## src/rtl/aes_shift_rows_pipe.sv

```systemverilog
// rtl/aes_shift_rows_pipe.sv - ShiftRows/InvShiftRows byte permutation with a valid/ready register pipeline
// Direction, tag and state travel together per beat; the permutation sits in front of stage 1.
module aes_shift_rows_pipe #(
  parameter int NB     = 4,
  parameter int STAGES = 1,
  parameter int TAG_W  = 4,
  localparam int W     = 32 * NB
) (
  input  logic             clk,
  input  logic             reset,
  input  logic             valid_in,
  output logic             ready_in,
  input  logic             mode_in,
  input  logic [TAG_W-1:0] tag_in,
  input  logic [W-1:0]     data_in,
  output logic             valid_out,
  input  logic             ready_out,
  output logic             mode_out,
  output logic [TAG_W-1:0] tag_out,
  output logic [W-1:0]     data_out
);

  generate
    if (!(NB == 4 || NB == 6 || NB == 8)) begin : g_bad_nb
      $error("aes_shift_rows_pipe: NB must be 4, 6 or 8");
    end
    if (STAGES < 1 || STAGES > 3) begin : g_bad_stages
      $error("aes_shift_rows_pipe: STAGES must be 1..3");
    end
  endgenerate

  // Rijndael-256 uses offsets 1/3/4 for rows 1/2/3; narrower blocks use the row index.
  function automatic int row_off(input int r);
    if (r == 0) return 0;
    if (NB == 8) return (r == 1) ? 1 : r + 1;
    return r;
  endfunction

  logic [W-1:0]     perm_data;

  logic             vld_q  [STAGES];
  logic             mode_q [STAGES];
  logic [TAG_W-1:0] tag_q  [STAGES];
  logic [W-1:0]     data_q [STAGES];

  logic             vld_d  [STAGES];
  logic             mode_d [STAGES];
  logic [TAG_W-1:0] tag_d  [STAGES];
  logic [W-1:0]     data_d [STAGES];

  logic             src_vld  [STAGES];
  logic             src_mode [STAGES];
  logic [TAG_W-1:0] src_tag  [STAGES];
  logic [W-1:0]     src_data [STAGES];

  logic [STAGES-1:0] load_en;
  logic              chain;

  always_comb begin
    perm_data = '0;
    for (int c = 0; c < NB; c++) begin
      for (int r = 0; r < 4; r++) begin
        if (mode_in)
          perm_data[W-1-8*(4*c+r) -: 8] = data_in[W-1-8*(4*((c+NB-row_off(r))%NB)+r) -: 8];
        else
          perm_data[W-1-8*(4*c+r) -: 8] = data_in[W-1-8*(4*((c+row_off(r))%NB)+r) -: 8];
      end
    end
  end

  // A stage may load when it is empty or its contents leave this cycle.
  always_comb begin
    chain   = ready_out;
    load_en = '0;
    for (int k = STAGES - 1; k >= 0; k--) begin
      chain      = !vld_q[k] || chain;
      load_en[k] = chain;
    end
  end

  assign ready_in = !reset && load_en[0];

  always_comb begin
    src_vld[0]  = valid_in;
    src_mode[0] = mode_in;
    src_tag[0]  = tag_in;
    src_data[0] = perm_data;
    for (int k = 1; k < STAGES; k++) begin
      src_vld[k]  = vld_q[k-1];
      src_mode[k] = mode_q[k-1];
      src_tag[k]  = tag_q[k-1];
      src_data[k] = data_q[k-1];
    end
  end

  // Payload only moves with a valid beat, so a draining stage keeps its last data.
  always_comb begin
    for (int k = 0; k < STAGES; k++) begin
      vld_d[k]  = vld_q[k];
      mode_d[k] = mode_q[k];
      tag_d[k]  = tag_q[k];
      data_d[k] = data_q[k];
      if (load_en[k]) begin
        vld_d[k] = src_vld[k];
        if (src_vld[k]) begin
          mode_d[k] = src_mode[k];
          tag_d[k]  = src_tag[k];
          data_d[k] = src_data[k];
        end
      end
    end
  end

  always_ff @(posedge clk) begin
    if (reset) begin
      for (int k = 0; k < STAGES; k++) begin
        vld_q[k]  <= 1'b0;
        mode_q[k] <= 1'b0;
        tag_q[k]  <= '0;
        data_q[k] <= '0;
      end
    end else begin
      for (int k = 0; k < STAGES; k++) begin
        vld_q[k]  <= vld_d[k];
        mode_q[k] <= mode_d[k];
        tag_q[k]  <= tag_d[k];
        data_q[k] <= data_d[k];
      end
    end
  end

  assign valid_out = vld_q[STAGES-1];
  assign mode_out  = mode_q[STAGES-1];
  assign tag_out   = tag_q[STAGES-1];
  assign data_out  = data_q[STAGES-1];

endmodule
```

## config.mk

```make
export PLATFORM = ihp-sg13g2
export DESIGN_NAME = aes_shift_rows_pipe
export DESIGN_NICKNAME = d
export VERILOG_FILES = /design/src/rtl/aes_shift_rows_pipe.sv
export SDC_FILE = /design/constraint.sdc
export NUM_CORES = 1
export LEC_CHECK = 0
export BUFFER_PORTS_ARGS = -buffer_cell sg13g2_buf_4
export CORE_MARGIN = 20
export CORE_UTILIZATION = 46
export CTS_BUF_LIST = sg13g2_buf_16
export CTS_CLUSTER_SIZE = 8
export DETAILED_ROUTE_END_ITERATION = 7
export PLACE_DENSITY = 0.78
export SYNTH_ARGS = -nofsm -noshare
export SYNTH_HDL_FRONTEND = slang
export SYNTH_SLANG_ARGS = --single-unit
```

## constraint.sdc

```tcl
create_clock -name clk -period 1.03 [get_ports clk]
set_clock_uncertainty 0.2 [all_clocks]
set_input_delay 0.103 -clock clk [delete_from_list [all_inputs] [get_ports clk]]
set_output_delay 0.103 -clock clk [all_outputs]
set_load 0.01 [all_outputs]
```

==> flow_metrics.tcl, run 1 <==
set metrics [dict create \
    remaining_drc_errors 0 \
    area_growth_pct 94.6 \
    netlist_area_sq_um 12500 \
    min-delay-path-class "in2reg" \
    number_of_buffers_created_by_cts 49 \
    synth-seq-cells 134 \
    final_util_pct 93.2 \
    synth_cells 678 \
    final_cell_count_no_fill 1365 \
    vdd_ir_drop_max_mv 28.1 \
    detail_route.wirelength_microns 59900 \
    synth.yosys.seq_area_share_pct 52.4 \
    leakagePower_nw 485 \
    power.density_nw_per_um2 815 \
    synthFlopType "sg13g2_dfrbpq_1" \
    crit_chain "nor2b_2 -> buf_8 -> buf_8 -> buf_8 -> o21ai_1 -> a21oi_1" \
    dr.first_iter.drc_count 1153 \
    filler_cell_count 488 \
    core-area_sq_um 26100 \
    outcome "complete, but fails checks" \
    wire_length_of_the_first_global_routing_pass_microns 75600 \
    n_tap_cell 0 \
    detailed_place_hpwl_microns 28200 \
    count_of_clock_tree_sinks 134 \
    antenna_cells 0 \
    grt_setup_unrepaired "yes" \
    worstSkewPairLatency_ps 280 \
    worst_setup_ep_type "flip-flop" \
    clock_tree_root "sg13g2_buf_16" \
    maxSlewViolCount 0 \
    routed_wire_length_per_instance_microns 43.9 \
    grt_pass1_vias 8601 \
    drive_gt1_share_pct 35.4 \
    multiInputGateArea_sq_um 5300 \
    grt_max_degree 17 \
    max_cap_viol_count 0 \
    postPlaceCellArea_sq_um 18500 \
    routability_cong 0.585 \
    ant_nets 0 \
    setup.reg_to_reg.worst_slack_ps -210 \
    io_buffer_count 271 \
    deepest_clock_path_buffer_count 3 \
    yosys.area.top_type_share_pct 52.4 \
    clk_transition_reported_paths_ps 20 \
    cp_slowest_cell "sg13g2_dfrbpq_2" \
    slew-limit-headroom_pct 90.1 \
    cpPeakStageDelay_ps 200 \
    vias_after_detailed_routing 9213 \
    synthesized_area_divided_by_synthesized_cell_count_sq_um 18.5 \
    row_count 42 \
    track_usage_pct 16.6 \
    crit_path_start_kind "flip-flop" \
    max_slew.worst_pin.slew_ps 248 \
    fin_area_sq_um 24400 \
    clock.fmax_ghz 0.805 \
    final.min_clock_period_ps 1240 \
    critical_path.most_common_cell "sg13g2_buf_8" \
    synthDistinctLibCells 16 \
    detail_route.vias_per_cell 6.75 \
    drt_first_pass_iters 5 \
    synth_common_cells "sg13g2_a21oi_1, sg13g2_dfrbpq_1, sg13g2_nand3_1, sg13g2_o21ai_1, sg13g2_nand2b_1" \
    ff_latch_area_sq_um 6570 \
    gr-total-overflow 0 \
    chipHeight_microns 205 \
    fin_crit_sh_pct 121 \
    crit_path_max_fanout 8 \
    timing_worst_setup_path_type "reg2reg" \
    worstPathRequired_ps 980 \
    violations "fanout limit, setup timing" \
    setup_ws_ps -212 \
    synth.yosys.warnings 1 \
    final-hold-violation-count 0 \
    antenna_violations_before_repair 0 \
    nets 1497 \
    floorplan.die_area_sq_um 42000 \
    post-layout-total-power_mw 19.9 \
    ios 272 \
    tritoncts "done" \
    critical_path_arrival_ps 1190 \
    die_w_microns 205 \
    start_util_pct 47.9 \
    synth_top_cells_by_area "sg13g2_dfrbpq_1, sg13g2_a21oi_1, sg13g2_mux2_1, sg13g2_a21o_1, sg13g2_nand3_1" \
    cts_htree_levels 5 \
    placedCellCount 1159 \
    place_worst_setup_slack_ps -210 \
    fanout_violations 1 \
    setup-violations-final 134 \
    synth_largest_area_cell "sg13g2_dfrbpq_1" \
]
layout make-up:
type,instances,area share [%]
tie cells,134,3.99
clock inverters,7,0.156
repair buffers,572,38.0
inverters,1,0.0447
flip-flops and latches,134,26.9
multi-input cells,468,21.8
clock buffers,49,9.12
logic make-up after synthesis:
family,count (synthesis),share of synthesized area (%)
compound gates,267,21.2
mux,64,9.27
buf+inv,75,7.08
other cells,1,0.0580
flops,134,52.4
simple gates,137,9.97
state kept, by name (all words and copies together), names as in the netlist:
register	cells
data_q	128
vld_q	1
tag_q	4
mode_q	1
metal layers:
metal / up-vias / GRT usage (%) / wire length, microns
Metal4: 48 / 3.29 / 8220
Metal5: - / 0.0746 / 490
Metal3: 890 / 22.2 / 22600
Metal2: 4515 / 43.6 / 28600
Metal1: 3760 / - / -
worst max-delay path, delay by kind of cell (launching register included):
kind	cells	cell delay, ps
buffers and inverters	3	290
AOI/OAI and AO/OA	2	250
DFF	1	200
and+or+nand+nor	1	150
power breakdown:
group          switching, mW  total, mW  internal (mW)
registers              0.169       7.61           7.44
clock network           2.68       9.58           6.91
logic                   1.14       2.67           1.52
total                   3.99       19.9           15.9
through the flow:
step / TNS, ps / hold WS [ps]
2_1_floorplan: 0 / 17.0
3_3_place_gp: -6590 / 82.4
3_5_place_dp: -11800 / 83.8
4_1_cts: -6280 / 5.57
5_1_grt: -19040 / 37.4
6_report: -15800 / 46.8
worst paths after layout:
| check | start | end | cells after the start |
|---|---|---|---|
| max | vld_q[0]$_SDFFE_PP0P_ | data_q[0][77]$_SDFFE_PP0P_ | 6 |
| max reg2reg | vld_q[0]$_SDFFE_PP0P_ | data_q[0][77]$_SDFFE_PP0P_ | 6 |
| min reg2reg | data_q[0][21]$_SDFFE_PP0P_ | data_q[0][21]$_SDFFE_PP0P_ | 3 |
| min | valid_in | data_q[0][36]$_SDFFE_PP0P_ | 5 |
placed cells by master, fill, tap and decap left out, drive strengths merged:
| cell | count |
|---|---|
| nor2b | 1 |
| buf | 486 |
| o21ai | 69 |
| nand2b | 65 |
| a21o | 64 |
| a21oi | 134 |
| dlygate4sd3 | 135 |
| mux2 | 64 |
| tiehi | 134 |
| nor2 | 1 |
| dfrbpq | 134 |
| inv | 8 |
| nor3 | 1 |
| nand3 | 69 |
what timing repair did:
action / in CTS / in global routing
hold buffers: 135 / 0
hold endpoints to repair: 132 / 0
pin swaps: 70 / 44
setup buffers: 12 / 6
endpoints found under the setup margin: 129 / 135
gates resized for setup: 95 / 43
(Power assumes the default switching activity.)
==> run 2: changes to the inputs <==
==> config.mk (replaced) <==
export PLATFORM = ihp-sg13g2
export DESIGN_NAME = aes_shift_rows_pipe
export DESIGN_NICKNAME = d
export VERILOG_FILES = /design/src/rtl/aes_shift_rows_pipe.sv
export SDC_FILE = /design/constraint.sdc
export NUM_CORES = 1
export LEC_CHECK = 0
export CORE_MARGIN = 20
export CORE_UTILIZATION = 55
export CTS_BUF_LIST = sg13g2_buf_16
export CTS_CLUSTER_SIZE = 8
export DETAILED_ROUTE_END_ITERATION = 7
export DONT_BUFFER_PORTS = 1
export PLACE_DENSITY = 0.73
export SYNTH_ARGS = -nofsm -noshare
export SYNTH_HDL_FRONTEND = slang
export SYNTH_SLANG_ARGS = --single-unit
==> constraint.sdc (replaced) <==
create_clock -name clk -period 1.4 [get_ports clk]
set_clock_uncertainty 0.2 [all_clocks]
set_input_delay 0.14 -clock clk [delete_from_list [all_inputs] [get_ports clk]]
set_output_delay 0.14 -clock clk [all_outputs]
set_load 0.01 [all_outputs]
==> run 2 against run 1 <==
Sequential power is 25% lower. Largest cell class is now registers. Fmax down 11%. Setup slack better by 210 ps. Combinational power fell by 65%. Critical path type unchanged. Sequential cell count did not move. Via count is 26% lower. Power shrank 32%. The run ends with hold timing, fanout limit, setup timing unresolved.
==> flow_metrics.tcl, run 2 (synthesis results as in run 1) <==
set metrics [dict create \
    core-area_sq_um 22200 \
    setup.reg_to_reg.worst_slack_ps -1 \
    rr_endpoint "tag_q[0][0]$_SDFFE_PP0P_" \
    row_count 39 \
    gr-total-overflow 0 \
    io_buffer_count 0 \
    detail_route.wirelength_microns 39100 \
    timing_worst_setup_path_type "reg2reg" \
    vias_after_detailed_routing 6859 \
    final-hold-violation-count 128 \
    setup-violations-final 1 \
    violations "hold timing, fanout limit, setup timing" \
    area_growth_pct 45.5 \
    place_worst_setup_slack_ps 58.6 \
    outcome "complete, but fails checks" \
    leakagePower_nw 459 \
    wire_length_of_the_first_global_routing_pass_microns 52200 \
    drt_first_pass_iters 5 \
    die_w_microns 191 \
    clk_transition_reported_paths_ps 20 \
    worstSkewPairLatency_ps 280 \
    number_of_buffers_created_by_cts 49 \
    regMostFlops "data_q" \
    ant_nets 0 \
    slew-limit-headroom_pct 91.7 \
    worst_setup_ep_type "flip-flop" \
    largest_register_ff_count 128 \
    setup_ws_ps -1.44 \
    hold_slack_ps -198 \
    power.density_nw_per_um2 738 \
    crit_path_start "vld_q[0]$_SDFFE_PP0P_" \
    routed_wire_length_per_instance_microns 38.3 \
    most_common_library_cell_in_the_layout_ignoring_fill_and_taps "sg13g2_dlygate4sd3_1" \
    track_usage_pct 12.9 \
    grt_pass1_vias 6423 \
    vdd_ir_drop_max_mv 13.1 \
    detail_route.vias_per_cell 6.70 \
    max_slew.worst_pin.slew_ps 208 \
    count_of_clock_tree_sinks 134 \
    reg.largest.list "data_q x128, tag_q x4" \
    deepest_clock_path_buffer_count 3 \
    worstPathRequired_ps 1350 \
    cts_htree_levels 5 \
    critical_path_arrival_ps 1350 \
    clock_tree_root "sg13g2_buf_16" \
    dr.first_iter.drc_count 795 \
    mostFrequentLayoutCells "sg13g2_dlygate4sd3_1, sg13g2_tiehi, sg13g2_a21oi_1, sg13g2_dfrbpq_1" \
    chipHeight_microns 191 \
    maxSlewViolCount 0 \
    detailed_place_hpwl_microns 21900 \
    nets 1156 \
    clock.fmax_ghz 0.714 \
    crit_path_max_fanout 8 \
    fin_crit_sh_pct 100 \
    fanout_violations 2 \
    reg2reg_depth 6 \
    floorplan.die_area_sq_um 36400 \
    antenna_violations_before_repair 0 \
    drive_gt1_share_pct 7.53 \
    tritoncts "done" \
    crit_path_start_kind "flip-flop" \
    min-delay-path-class "in2reg" \
    post-layout-total-power_mw 13.4 \
    crit-reg2reg-launch "vld_q[0]$_SDFFE_PP0P_" \
    max_cap_viol_count 0 \
    ios 272 \
    crit_path_end "tag_q[0][0]$_SDFFE_PP0P_" \
    final.min_clock_period_ps 1400 \
    remaining_drc_errors 0 \
    antenna_cells 0 \
    start_util_pct 56.4 \
    routability_cong 0.597 \
    n_tap_cell 0 \
    grt_max_degree 137 \
]
==> run 2: cell count changes in the layout (fill, tap and decap cells not counted), moves of 3 or more <==
| cell | delta |
|---|---|
| sg13g2_a21oi_2 | -40 |
| sg13g2_buf_16 | -23 |
| sg13g2_dlygate4sd3_1 | +25 |
| sg13g2_a21oi_1 | +40 |
| sg13g2_dlygate4sd2_1 | +3 |
| sg13g2_buf_2 | -19 |
| sg13g2_buf_4 | -274 |
| sg13g2_buf_8 | -48 |
| sg13g2_buf_1 | -5 |
==> run 2: layer usage <==
layer,part of all wire [%],wire [microns],global-route usage [%]
Metal3,41,16000,18.5
Metal2,50,19700,34.2
Metal4,8.4,3290,0.841
Metal5,0.42,164,0
==> run 2: power breakdown <==
group | switching (mW) | internal, mW
clock | 1.77 | 5.07
combinational | 0.382 | 0.541
sequential | 0.191 | 5.48
==> run 2: area by class of cell <==
cell class / count / area (sq um)
Tie cell: 134 / 973
Inverter: 1 / 10.9
Sequential cell: 134 / 6570
Clock buffer: 49 / 2220
Clock inverter: 6 / 32.7
Multi-Input combinational cell: 468 / 5070
Fill cell: 686 / 4000
Timing Repair Buffer: 231 / 3350
==> run 2: worst min path at each step <==
stage                      startpoint                           to  slack (ps)  cells past startpoint
after floorplan           data_in[40]  data_q[0][104]$_SDFFE_PP0P_          50                      2
after global placement          reset   data_q[0][30]$_SDFFE_PP0P_          40                      1
after detailed placement        reset   data_q[0][40]$_SDFFE_PP0P_          40                      1
after CTS                       reset   data_q[0][40]$_SDFFE_PP0P_        -270                      1
after global routing         valid_in   data_q[0][83]$_SDFFE_PP0P_        -160                      2
final                         mode_in       mode_q[0]$_SDFFE_PP0P_        -200                      2
==> run 2: critical path, cell delays in order, from the launching register on <==
cell	delay, ps
sg13g2_dfrbpq_2	200
sg13g2_nand2b_1	60
sg13g2_buf_1	140
sg13g2_buf_1	220
sg13g2_buf_2	190
sg13g2_nand3_1	150
sg13g2_a21oi_1	110
==> run 2: repair_timing <==
action | CTS | global route
resized for setup | 2 | 22
setup buffers | 1 | 2
setup endpoints to repair | 1 | 44
endpoints found under the hold margin | 134 | 126
hold buffers | 131 | 39
==> run 2: metrics by stage <==
| step | instances | utilization, % | cell area (sq um) | TNS, ps |
|---|---|---|---|---|
| 4_1_cts | 988 | 79.0 | 17600 | 0 |
| 2_1_floorplan | 811 | - | 13500 | 0 |
| 3_5_place_dp | 801 | 59.2 | 13200 | 0 |
| 3_3_place_gp | 800 | 59.2 | 13100 | 0 |
| 6_report | 1023 | 82.0 | 18200 | -1.44 |
| 5_1_grt | 1023 | 82.0 | 18200 | -137 |
==> run 3: changes to the inputs <==
--- a/config.mk
+++ b/config.mk
@@ -5,6 +5,9 @@
 export SDC_FILE = /design/constraint.sdc
 export NUM_CORES = 1
 export LEC_CHECK = 0
+export ABC_AREA = 1
+export ABC_CLOCK_PERIOD_IN_PS = 1400
+export CORE_ASPECT_RATIO = 1.2
 export CORE_MARGIN = 20
 export CORE_UTILIZATION = 55
 export CTS_BUF_LIST = sg13g2_buf_16
==> run 3 against run 2 <==
The run ends with hold timing, fanout limit unresolved. Clock-buffer cell count unchanged. Combinational power grew 32%. Sequential power rose by 2%. Die area increased by 8.2%. Via count rose by 14%. Critical path depth did not move. Design area up 9.3%. Register-to-register slack improved by 30 ps. Largest cell class unchanged. Largest power group unchanged.
==> flow_metrics.tcl, run 3 <==
set metrics [dict create \
    antenna_cells 0 \
    area_growth_pct 44.3 \
    crit-reg2reg-launch "vld_q[0]$_SDFFE_PP0P_" \
    detail_route.wirelength_microns 38000 \
    max_cap_viol_count 0 \
    filler_cell_count 861 \
    synth.yosys.warnings 1 \
    final.setup.tns_ps 0 \
    ios 272 \
    critical_path.top_delay_family "buffers and inverters" \
    crit_path_max_fanout 6 \
    max_slew.worst_pin.slew_ps 247 \
    core-area_sq_um 24500 \
    crit_path_start_kind "flip-flop" \
    dr.first_iter.drc_count 560 \
    antenna_violations_before_repair 0 \
    deepest_clock_path_buffer_count 3 \
    tritoncts "done" \
    slew-limit-headroom_pct 90.1 \
    hold_slack_ps -47.5 \
    setup-violations-final 0 \
    min-delay-path-class "in2reg" \
    worst_setup_ep_type "flip-flop" \
    remaining_drc_errors 0 \
    cp.buffers_inverters 2 \
    drt_first_pass_iters 4 \
    critical_path_cell_count 6 \
    cpPeakStageDelay_ps 370 \
    vias_after_detailed_routing 7820 \
    detailed_place_hpwl_microns 23000 \
    setup.reg_to_reg.worst_slack_ps 30 \
    wire_length_of_the_first_global_routing_pass_microns 55400 \
    violations "hold timing, fanout limit" \
    yosys.area.top_type_share_pct 47.6 \
    most_common_library_cell_in_the_layout_ignoring_fill_and_taps "sg13g2_nor2_1" \
    fanout_violations 2 \
    netlist_area_sq_um 13800 \
    reg.largest.list "data_q x128, tag_q x4" \
    outcome "complete, but fails checks" \
    timing_worst_setup_path_type "reg2reg" \
    vdd_ir_drop_max_mv 13.6 \
    count_of_clock_tree_sinks 134 \
    reg2reg_depth 6 \
    holdCritStartpoint "valid_in" \
    ff_latch_area_sq_um 6570 \
    floorplan.die_area_sq_um 39400 \
    worstSkewPairLatency_ps 290 \
    routability_cong 0.578 \
    fin_crit_sh_pct 97.9 \
    die_w_microns 185 \
    nets 1568 \
    clock.fmax_ghz 0.730 \
    final.min_clock_period_ps 1370 \
    hold_critical_path_endpoint "data_q[0][74]$_SDFFE_PP0P_" \
    synth.most_common_cell "sg13g2_nor2_1" \
    largest_register_ff_count 128 \
    cp_slowest_cell "sg13g2_dlygate4sd3_1" \
    ant_nets 0 \
    start_util_pct 56.3 \
    synthFlopType "sg13g2_dfrbpq_1" \
    synth-seq-cells 134 \
    leakagePower_nw 498 \
    power.density_nw_per_um2 693 \
    hold_path_depth 4 \
    chipHeight_microns 214 \
    grt_max_degree 71 \
    maxSlewViolCount 0 \
    crit_chain "nand2_2 -> buf_1 -> nand3_1 -> dlygate4sd3_1 -> nand2_1 -> nor2_1" \
    synth_common_cells "sg13g2_nor2_1, sg13g2_nand2_1, sg13g2_inv_1, sg13g2_dfrbpq_1, sg13g2_nand3_1" \
    routed_wire_length_per_instance_microns 26.5 \
    drive_gt1_share_pct 11.4 \
    mostFrequentLayoutCells "sg13g2_nor2_1, sg13g2_nand2_1, sg13g2_dlygate4sd3_1" \
    detail_route.vias_per_cell 5.45 \
    synthesized_area_divided_by_synthesized_cell_count_sq_um 13.4 \
    clk_transition_reported_paths_ps 20 \
    rr_endpoint "data_q[0][90]$_SDFFE_PP0P_" \
    cts_htree_levels 5 \
    multiInputGateArea_sq_um 5360 \
    clock_tree_root "sg13g2_buf_16" \
    grt_pass1_vias 7429 \
    gr-total-overflow 0 \
    number_of_buffers_created_by_cts 49 \
    track_usage_pct 12.5 \
    regMostFlops "data_q" \
    io_buffer_count 0 \
    synth.yosys.seq_area_share_pct 47.6 \
    synth_largest_area_cell "sg13g2_dfrbpq_1" \
    synthDistinctLibCells 18 \
    n_tap_cell 0 \
    synth_top_cells_by_area "sg13g2_dfrbpq_1, sg13g2_nor2_1, sg13g2_nand2_1, sg13g2_inv_1, sg13g2_nand3_1" \
    critical_path_arrival_ps 1310 \
    worstPathRequired_ps 1340 \
    final-hold-violation-count 37 \
    row_count 45 \
    synth_cells 1033 \
]
==> run 3: cell types whose count changed after synthesis, moves of 17 or more <==
cell,change
sg13g2_a21o_1,-64
sg13g2_a21oi_1,-132
sg13g2_buf_2,-17
sg13g2_inv_1,+164
sg13g2_mux2_1,-64
sg13g2_nand2_1,+212
sg13g2_nand2_2,+51
sg13g2_nand2b_1,-65
sg13g2_nor2_1,+234
sg13g2_nor2_2,+31
==> run 3: power by group <==
group	internal, mW	switching, mW
sequential	5.53	0.232
clock	5.07	1.74
combinational	0.597	0.620
==> run 3: per-layer routing <==
metal   global-route usage, %  routed length (microns)
Metal4                   1.07                     3160
Metal3                   17.1                    15100
Metal2                   34.1                    19700
Metal5                      0                        0
==> run 3: layout make-up <==
type                            instances  area share [%]
Clock buffer                           49            11.2
Clock inverter                          6           0.164
Inverter                              168            4.70
Multi-Input combinational cell        664            26.9
Sequential cell                       134            33.0
Tie cell                              134            4.88
Timing Repair Buffer                  280            19.2
==> run 3: repair_timing <==
action | CTS | global route
gates resized for setup | 0 | 10
hold buffers | 171 | 7
endpoints found under the setup margin | 0 | 33
endpoints found under the hold margin | 134 | 55
setup buffers | 0 | 1
==> run 3: worst max-delay path by stage <==
stage                               start                          end  slack [ps]
finish              vld_q[0]$_SDFFE_PP0P_   data_q[0][90]$_SDFFE_PP0P_          30
global route        vld_q[0]$_SDFFE_PP0P_   data_q[0][90]$_SDFFE_PP0P_         -70
CTS                               mode_in  data_q[0][117]$_SDFFE_PP0P_          10
detailed placement  vld_q[0]$_SDFFE_PP0P_   data_q[0][26]$_SDFFE_PP0P_         110
global placement    vld_q[0]$_SDFFE_PP0P_   data_q[0][26]$_SDFFE_PP0P_         110
floorplan           vld_q[0]$_SDFFE_PP0P_   data_q[0][17]$_SDFFE_PP0P_         330
==> run 3: kinds of logic (layout without fill, tap and decap cells) <==
kind of cell,Yosys count,after routing,share of synthesized area (%)
DFF,134,134,47.6
AOI/OAI and AO/OA,66,66,4.34
other,1,134,0.0526
and+or+nand+nor,598,598,34.5
buffers and inverters,234,503,13.5
==> run 3: stage by stage <==
step / power (mW) / cell area, sq um / worst slack, ps / cells / utilization, %
after floorplan: 6.40 / 14800 / 326 / 1166 / -
after global placement: 6.53 / 14700 / 112 / 1196 / 59.9
after detailed placement: 6.55 / 14700 / 113 / 1196 / 59.9
after CTS: 13.7 / 19700 / 13.6 / 1422 / 80.5
after global routing: 14.2 / 19900 / -65.5 / 1435 / 81.3
final: 13.8 / 19900 / 29.9 / 1435 / 81.3
==> run 3: tightest hold or removal path, stage by stage <==
cell,delay [ps]
sg13g2_buf_16,90
sg13g2_nand3_1,90
sg13g2_nand2_1,40
sg13g2_nor2_1,30
